[src/rtl/tiled_pkg.sv]
// Shared types and helpers for the tiled GF(2) matrix-vector sequencer.
// Latency: n/a (declarations only).
// Backpressure: n/a.
package tiled_pkg;

   typedef enum logic [1:0] {IDLE, RUN, HOLD} state_t;

   // Width of an index register able to hold 0..w-1 (at least one bit)
   function automatic int idx_w(input int w);
      return (w > 1) ? $clog2(w) : 1;
   endfunction

   localparam int W_DEF = 16;
   localparam int B_DEF = 4;
   localparam int IW    = idx_w(W_DEF);
   localparam int NT    = W_DEF / B_DEF;

   // True on the final (ii, jj, i, j) of the tiled walk
   function automatic logic last_elem(input int ii, input int jj, input int i, input int j,
                                      input int w, input int b);
      return (ii == w - b) && (jj == w - b) && (i == w - 1) && (j == w - 1);
   endfunction

endpackage

[src/rtl/tiled_matvec_ctrl_if.sv]
// Start/operand request and result valid/ready bundle for the matvec sequencer.
// Latency: n/a (wiring only).
// Backpressure: result held while y_valid & !y_ready.
interface tiled_matvec_ctrl_if #(parameter int W = 16);
   logic           start;
   logic [W*W-1:0] A;
   logic [W-1:0]   x;
   logic           busy;
   logic [W-1:0]   y;
   logic           y_valid;
   logic           y_ready;

   modport master (output start, A, x, y_ready, input busy, y, y_valid);
   modport slave  (input start, A, x, y_ready, output busy, y, y_valid);
endinterface

[src/rtl/tile_index_gen.sv]
// Tiled loop counters: outer ii, then jj, then i, then j (tile edge B).
// Latency: indices advance one element per cycle while step is high.
// Backpressure: holds indices whenever step is low; clr returns to origin.
module tile_index_gen
   import tiled_pkg::*;
#(
   parameter int W = 16,
   parameter int B = 4
) (
   input  logic                clk,
   input  logic                rst,
   input  logic                clr,
   input  logic                step,
   output logic [idx_w(W)-1:0] ii,
   output logic [idx_w(W)-1:0] jj,
   output logic [idx_w(W)-1:0] i,
   output logic [idx_w(W)-1:0] j,
   output logic                last
);
   localparam int IWL = idx_w(W);
   localparam logic [IWL:0] BE = (IWL+1)'(B);
   localparam logic [IWL:0] WE = (IWL+1)'(W);

   generate
      if ((B < 1) || (W % B != 0)) begin : g_bad_tile
         $error("tile_index_gen: B must be >= 1 and divide W");
      end
   endgenerate

   // Wrap comparisons carried one bit wider so ii+B / jj+B never overflow
   logic [IWL:0] j_nx, i_nx, jj_end, ii_end;
   assign j_nx   = {1'b0, j} + 1'b1;
   assign i_nx   = {1'b0, i} + 1'b1;
   assign jj_end = {1'b0, jj} + BE;
   assign ii_end = {1'b0, ii} + BE;
   assign last   = last_elem(int'(ii), int'(jj), int'(i), int'(j), W, B);

   // Nested-loop advance; i and j snap to the new tile origin on tile change
   always_ff @(posedge clk) begin
      if (rst || clr) begin
         ii <= '0;
         jj <= '0;
         i  <= '0;
         j  <= '0;
      end else if (step) begin
         if (j_nx != jj_end) begin
            j <= j_nx[IWL-1:0];
         end else if (i_nx != ii_end) begin
            i <= i_nx[IWL-1:0];
            j <= jj;
         end else if (jj_end != WE) begin
            jj <= jj_end[IWL-1:0];
            i  <= ii;
            j  <= jj_end[IWL-1:0];
         end else begin
            jj <= '0;
            ii <= ii_end[IWL-1:0];
            i  <= ii_end[IWL-1:0];
            j  <= '0;
         end
      end
   end
endmodule

[src/rtl/tiled_matvec_ctrl.sv]
// GF(2) y = A.x sequencer, one (i,j) element per cycle in BxB tile order.
// Latency: W*W+1 cycles from start sample to y_valid; W*W+2 cycles per result minimum.
// Backpressure: result held stable in HOLD until y_ready; start ignored while busy.
module tiled_matvec_ctrl
   import tiled_pkg::*;
#(
   parameter int W = 16,
   parameter int B = 4
) (
   input  logic                 clk,
   input  logic                 rst,
   tiled_matvec_ctrl_if.slave   bus
);
   localparam int IWL = idx_w(W);

   state_t               state, state_n;
   logic [W-1:0]         a_rows [W];
   logic [W-1:0]         x_q;
   logic [W-1:0]         acc, acc_n;
   logic [IWL-1:0]       idx_ii, idx_jj, idx_i, idx_j;
   logic                 clr, step, last, prod;

   tile_index_gen #(.W(W), .B(B)) u_idx (
      .clk  (clk),
      .rst  (rst),
      .clr  (clr),
      .step (step),
      .ii   (idx_ii),
      .jj   (idx_jj),
      .i    (idx_i),
      .j    (idx_j),
      .last (last)
   );

   // Next-state and loop control: accept start in IDLE, finish on last element
   always_comb begin
      state_n = state;
      clr     = 1'b0;
      step    = 1'b0;
      case (state)
         IDLE: if (bus.start) begin
            state_n = RUN;
            clr     = 1'b1;
         end
         RUN: if (last) state_n = HOLD;
              else      step    = 1'b1;
         HOLD: if (bus.y_ready) state_n = IDLE;
         default: state_n = IDLE;
      endcase
   end

   // One partial product folded into accumulator bit i
   always_comb begin
      prod         = a_rows[idx_i][idx_j] & x_q[idx_j];
      acc_n        = acc;
      acc_n[idx_i] = acc[idx_i] ^ prod;
   end

   // State, operand capture and accumulation
   always_ff @(posedge clk) begin
      if (rst) begin
         state <= IDLE;
         x_q   <= '0;
         acc   <= '0;
         for (int r = 0; r < W; r++) a_rows[r] <= '0;
      end else begin
         state <= state_n;
         if (clr) begin
            for (int r = 0; r < W; r++) a_rows[r] <= bus.A[r*W +: W];
            x_q <= bus.x;
            acc <= '0;
         end else if (state == RUN) begin
            acc <= acc_n;
         end
      end
   end

   assign bus.busy    = (state != IDLE);
   assign bus.y_valid = (state == HOLD);
   assign bus.y       = (state == HOLD) ? acc : '0;
endmodule

[src/flat_wrapper.sv]
// flat-port wrapper written by rule: the top's interface ports become plain ports
module tiled_matvec_ctrl_flat import tiled_pkg::*;
#(
   parameter int W = 16,
   parameter int B = 4
)
  (clk, rst, bus_start, bus_A, bus_x, bus_y_ready, bus_busy, bus_y, bus_y_valid);
  tiled_matvec_ctrl_if #(.W(W)) bus_i ();
  input  logic clk;
  input  logic rst;
  input wire logic [$bits(bus_i.start)-1:0] bus_start;
  input wire logic [$bits(bus_i.A)-1:0] bus_A;
  input wire logic [$bits(bus_i.x)-1:0] bus_x;
  input wire logic [$bits(bus_i.y_ready)-1:0] bus_y_ready;
  output wire logic [$bits(bus_i.busy)-1:0] bus_busy;
  output wire logic [$bits(bus_i.y)-1:0] bus_y;
  output wire logic [$bits(bus_i.y_valid)-1:0] bus_y_valid;
  assign bus_i.start = bus_start;
  assign bus_i.A = bus_A;
  assign bus_i.x = bus_x;
  assign bus_i.y_ready = bus_y_ready;
  assign bus_busy = bus_i.busy;
  assign bus_y = bus_i.y;
  assign bus_y_valid = bus_i.y_valid;
  tiled_matvec_ctrl #(.W(W), .B(B)) u_core (.clk(clk), .rst(rst), .bus(bus_i));
endmodule
[config.mk]
export PLATFORM = asap7
export DESIGN_NAME = tiled_matvec_ctrl_flat
export DESIGN_NICKNAME = d
export VERILOG_FILES = /design/src/rtl/tiled_pkg.sv /design/src/rtl/tiled_matvec_ctrl_if.sv /design/src/rtl/tile_index_gen.sv /design/src/rtl/tiled_matvec_ctrl.sv /design/src/flat_wrapper.sv
export SDC_FILE = /design/constraint.sdc
export NUM_CORES = 1
export LEC_CHECK = 0
export ABC_AREA = 0
export BUFFER_PORTS_ARGS = -buffer_cell BUFx3_ASAP7_75t_R
export CORE_MARGIN = 1.2
export CORE_UTILIZATION = 60
export CORNER = BC
export CTS_CLUSTER_SIZE = 20
export DETAILED_ROUTE_END_ITERATION = 6
export GPL_ROUTABILITY_DRIVEN = 0
export PLACE_DENSITY = 0.88
export SLEW_MARGIN = 5
export SYNTH_ARGS = -nofsm -noshare
export SYNTH_HDL_FRONTEND = slang
export SYNTH_HIERARCHICAL = 1
export SYNTH_MINIMUM_KEEP_SIZE = 0
export SYNTH_SLANG_ARGS = --single-unit
[constraint.sdc]
# times in ps, capacitances in fF
create_clock -name clk -period 920 [get_ports clk]
set_input_delay 92 -clock clk [delete_from_list [all_inputs] [get_ports clk]]
set_output_delay 92 -clock clk [all_outputs]
set_load 2 [all_outputs]
After elaboration in Yosys (flattened, before gate mapping)
Memories as Yosys holds them, arrays and structs flattened. A register that Yosys moved wholly into a read port is not among the register bits. Cells that the tools add are included. W data, S select, Z words.

Multiplexer cells: 46. Order comparisons: 3. Shifts and indexed selects: 0. Div/mod/pow operators: 0. Multipliers: 0. Reduce and logical (&&, ||, !) cells: 11. Eq/ne operators: 12. Bitwise operators: 20. $add $sub $neg: 4.

Operators with widths (count): $mux W16 (17); $mux W4 (7); $bwmux W16 (1); $or A1 B1 Y1 (16); $mux W1 (13); $bmux W1 S4 (3); $add A4 B1 Y5 const B (2); $add A4 B3 Y5 const B (2); $lt A4 B5 Y1 const B (2); $ne A5 B5 Y1 (2); $eq A4 B1 Y1 const B (2); $eq A4 B3 Y1 const B (2); $mux W2 (3); $pmux W2 S3 (1); $reduce_and A3 Y1 (2); $ne A5 B5 Y1 const B (1); $demux W1 S4 (1); $ge A4 B1 Y1 const B (1); $logic_and A1 B1 Y1 (4); $ne A2 B2 Y1 const B (2); $eq A2 B1 Y1 const B (1); $eq A2 B2 Y1 const B (1); $logic_not A2 Y1 (1); $ne A2 B1 Y1 const B (1); 7 further kinds (8).

Memories kept: 1. Bits in writable memories: 256. ROM bits: 0. Register bits after elaboration: 50. Bits of input ports: 276. Bits in latches: 0. Logic and storage cells: 104.

Memory list: u_core.a_rows (depth 16, width 16, read ports 1, clocked after Yosys merged registers in 1, wr ports 16, line tiled_matvec_ctrl.sv:17) `logic [W-1:0] a_rows [W];`.

Longest topological paths before layout
Depth in word-level cells: 9. Mapped depth: 14. Depth with buffers taken out: 10.

Modules after synthesis
The synthesis kept the hierarchy.

By module, submodules not included: tiled_matvec_ctrl (seq. area each 84.564 µm², times used 1, area an instance 199.571 µm², cells an instance 1526); tile_index_gen (seq. area each 3.499 µm², times used 1, area an instance 13.486 µm², cells an instance 109).

Worst setup path after synthesis
No wires, ideal clock.

Path type: flip-flop to flip-flop. From: register u_core.u_idx.i[0]. To: register u_core.acc[10]. Data arrival time: 290.4 ps. Cell stages (with the launch flop): 14. Buffers on the path: 4. Slack: 614.4 ps. Cells stage by stage: DFFHQNx1 INVx1 INVx2 BUFx3 BUFx2 OA211x2 OA21x2 OR4x1 NAND3x1 AO221x1 BUFx6f BUFx3 AND3x1 AO221x2.

Cells in the longest elaborated chain, start to end: 5. Elaborated cells on any way between the ends: 9. Those cells by class: order compare (2); mux (5); bitwise (1); reduce/logical (1).

Ends and longest elaborated chain: start, declared (line tile_index_gen.sv:16) `output logic [idx_w(W)-1:0] i,`; start signal, assigned (line tile_index_gen.sv:49) `i <= i_nx[IWL-1:0];`; start signal, assigned (line tile_index_gen.sv:53) `i <= ii;`; start signal, assigned (line tile_index_gen.sv:58) `i <= ii_end[IWL-1:0];`; $lt A4 B5 Y1 (implied by the code) / $ge A4 B1 Y1 (equally long branches) (line tiled_matvec_ctrl.sv:56) `acc_n[idx_i] = acc[idx_i] ^ prod;`; $logic_and A1 B1 Y1 (implied by the code) (line tiled_matvec_ctrl.sv:56); $mux W1 (implied by the code) (line tiled_matvec_ctrl.sv:56); $demux W1 S4 (line tiled_matvec_ctrl.sv:56); $bwmux W16 * (line tiled_matvec_ctrl.sv:56); end signal, assigned (line tiled_matvec_ctrl.sv:73) `acc <= acc_n;`; end, declared (line tiled_matvec_ctrl.sv:19) `logic [W-1:0] acc, acc_n;`.

Mark *: on every way between the ends. The rest lies on a longest branch, timed or not. The select of a mux whose other input is x is not followed. A chain may end at the register's enable or synchronous reset.

Worst setup path after layout
From: register u_core.u_idx.i[1]. To: register u_core.acc[5].

The elaborated chain is that of the path after synthesis.

==> metrics <==
total power=1070 µW; Crit. End Element=flip-flop; Clock Sinks=302; DR WL/cell=2.662 µm; CTS Hold Buffers Added=0; Congestion Overflow GR=0; outcome=finished, violations left; LEAKAGE=0.1478 µW; initial drt markers=503; Final min period=508.6 ps; Nets=2101; IR drop worst, VDD=1.526 mV; Setup TNS=0 ps; Int Power=822.3 µW; largest net degree at the start of global routing=194; Die Span Y=21.23 µm; first-pass GRT wire length=7867 µm; most frequent cells in the layout=INVx1, DFFHQNx1, BUFx3, AO22x1, NAND2x1; Post-DP HPWL=3820 µm; CTS H-tree lvls=2; worst path cell trace=INVx3 > BUFx6f > OA211x2 > OA21x2 > OR4x1 > NAND3x1 > AO221x1 > NAND2x2 > AO221x2; ant diodes=0; Clock Latency Late Sink=73 ps; slowest stage delay, CP=59 ps; critical path data arrival time=576 ps; Total GRT Usage=0.1359; clk slew on worst S/H paths=12 ps; vias in the first global route=14488; M4 wire len=698 µm; Max-Slew Margin vs Limit=-0.1434; Top Family by Delay on Critical Path=compound AO/OA/AOI/OAI gates; CTS tree=built; worst hold-check path type=input port to flip-flop; fin crit share=0.5529; Tightest Pin Transition=365.9 ps; CTS Buf Count=36; setup slack, reg-to-reg=411 ps; DIE AREA=450.7 µm²; switching share of power=0.2316; Max clock buf depth=3; Data required, critical path=987 ps; DRT Pass-1 Iters=4; ratio of cells with drive above 1 in the final layout=0.3088; Post-DRT Antenna Nets=0; startpoint types=flip-flop; Achievable Freq=1966 MHz; Sw Pwr=247.8 µW; Clock Skew=4.879 ps; WHS=29.71 ps; most common cell after layout, fill and taps aside=INVx1; yosys warns=34; via count=16081; critical-path maximum fanout=124; num ports=294; Root Buffer=BUFx4; sequential share of power=0.514; clock network power share=0.373; Post-route DRC=0; total wire length=5290 µm; M3 wire length=2470 µm; cells after synthesis=1630; Power Dens Cells=4466 nW/µm²; Vias/cell=8.093; Buf/Inv on CP=2; Crit Path Category=flip-flop to flip-flop; CTS resizes=0; total of max-cap violations=0; FP Rows=69; Layout Area Growth over Synthesis=12.65%; postcts setup bufs=0; Final Setup Violations=0; RSZ-0062 raised after global routing=false; mapped cell area=212.7 µm²; Hold Vio Cnt, Final=0; die width=21.23 µm; M2 WL=1799 µm; initial cell density of the core=0.6094; max-slew violations=78; slowest cell on the critical path=BUFx6f; average size of a mapped cell=0.1305 µm²; Combinational Power Share=0.113; violated checks=slew limit; port bufs=293; Core Area=349.1 µm²
==> final cells by class <==
cell class / count / area (µm²)
clock buffers: 59 / 8.354
clock inverters: 3 / 0.2187
fillers: 1639 / 109.5
inverters: 311 / 13.69
multi-input cells: 875 / 99.00
flip-flops and latches: 302 / 88.06
well taps: 138 / 4.024
repair buffers: 299 / 26.27
==> through the flow <==
step           setup slack, ps  instances  utilization  instance area (µm²)
6_report                 411.4       1987       0.6864                239.6
5_1_grt                  395.2       1987       0.6864                239.6
4_1_cts                  449.5       1987       0.6864                239.6
3_5_place_dp             451.1       1925       0.6619                231.0
3_3_place_gp             459.6       1925       0.6619                231.0
2_1_floorplan            614.4       1629            -                212.7
==> layer usage <==
layer	global-route usage	up-vias	part of all wire
M3	0.2631	1395	0.47
M2	0.3040	8386	0.34
M5	0.05340	0	0.060
M7	0	-	0
M4	0.04599	255	0.13
M6	0	0	0
M1	-	6045	-
==> power by group through the flow <==
| stage | combinational (µW) | clock [µW] | sequential (µW) |
|---|---|---|---|
| after floorplan | 76.6 | 0 | 562 |
| after global placement | 118 | 0 | 564 |
| final | 121 | 399 | 550 |
| after global routing | 126 | 416 | 551 |
| after CTS | 119 | 399 | 550 |
| after detailed placement | 118 | 0 | 564 |
==> flip-flops by register name, indices dropped and copies added (netlist names) <==
signal           flops
u_core/a_rows      256
u_core/acc          16
u_core/x_q          16
u_core/u_idx/i       4
u_core/u_idx/j       4
u_core/state         2
u_core/u_idx/ii      2
u_core/u_idx/jj      2
==> final timing paths <==
path                                                         from                            endpoint  cells past startpoint
worst max register to register     u_core/u_idx/i[1]$_SDFFE_PP0P_          u_core/acc[5]$_SDFFE_PP0P_                      9
worst max-delay path               u_core/u_idx/i[1]$_SDFFE_PP0P_          u_core/acc[5]$_SDFFE_PP0P_                      9
worst min-delay path                                   bus_A[143]  u_core/a_rows[8][15]$_SDFFCE_PN0P_                      2
worst min register to register  u_core/a_rows[5][0]$_SDFFCE_PN0P_   u_core/a_rows[5][0]$_SDFFCE_PN0P_                      2
Power figures use the tool's default switching activity.
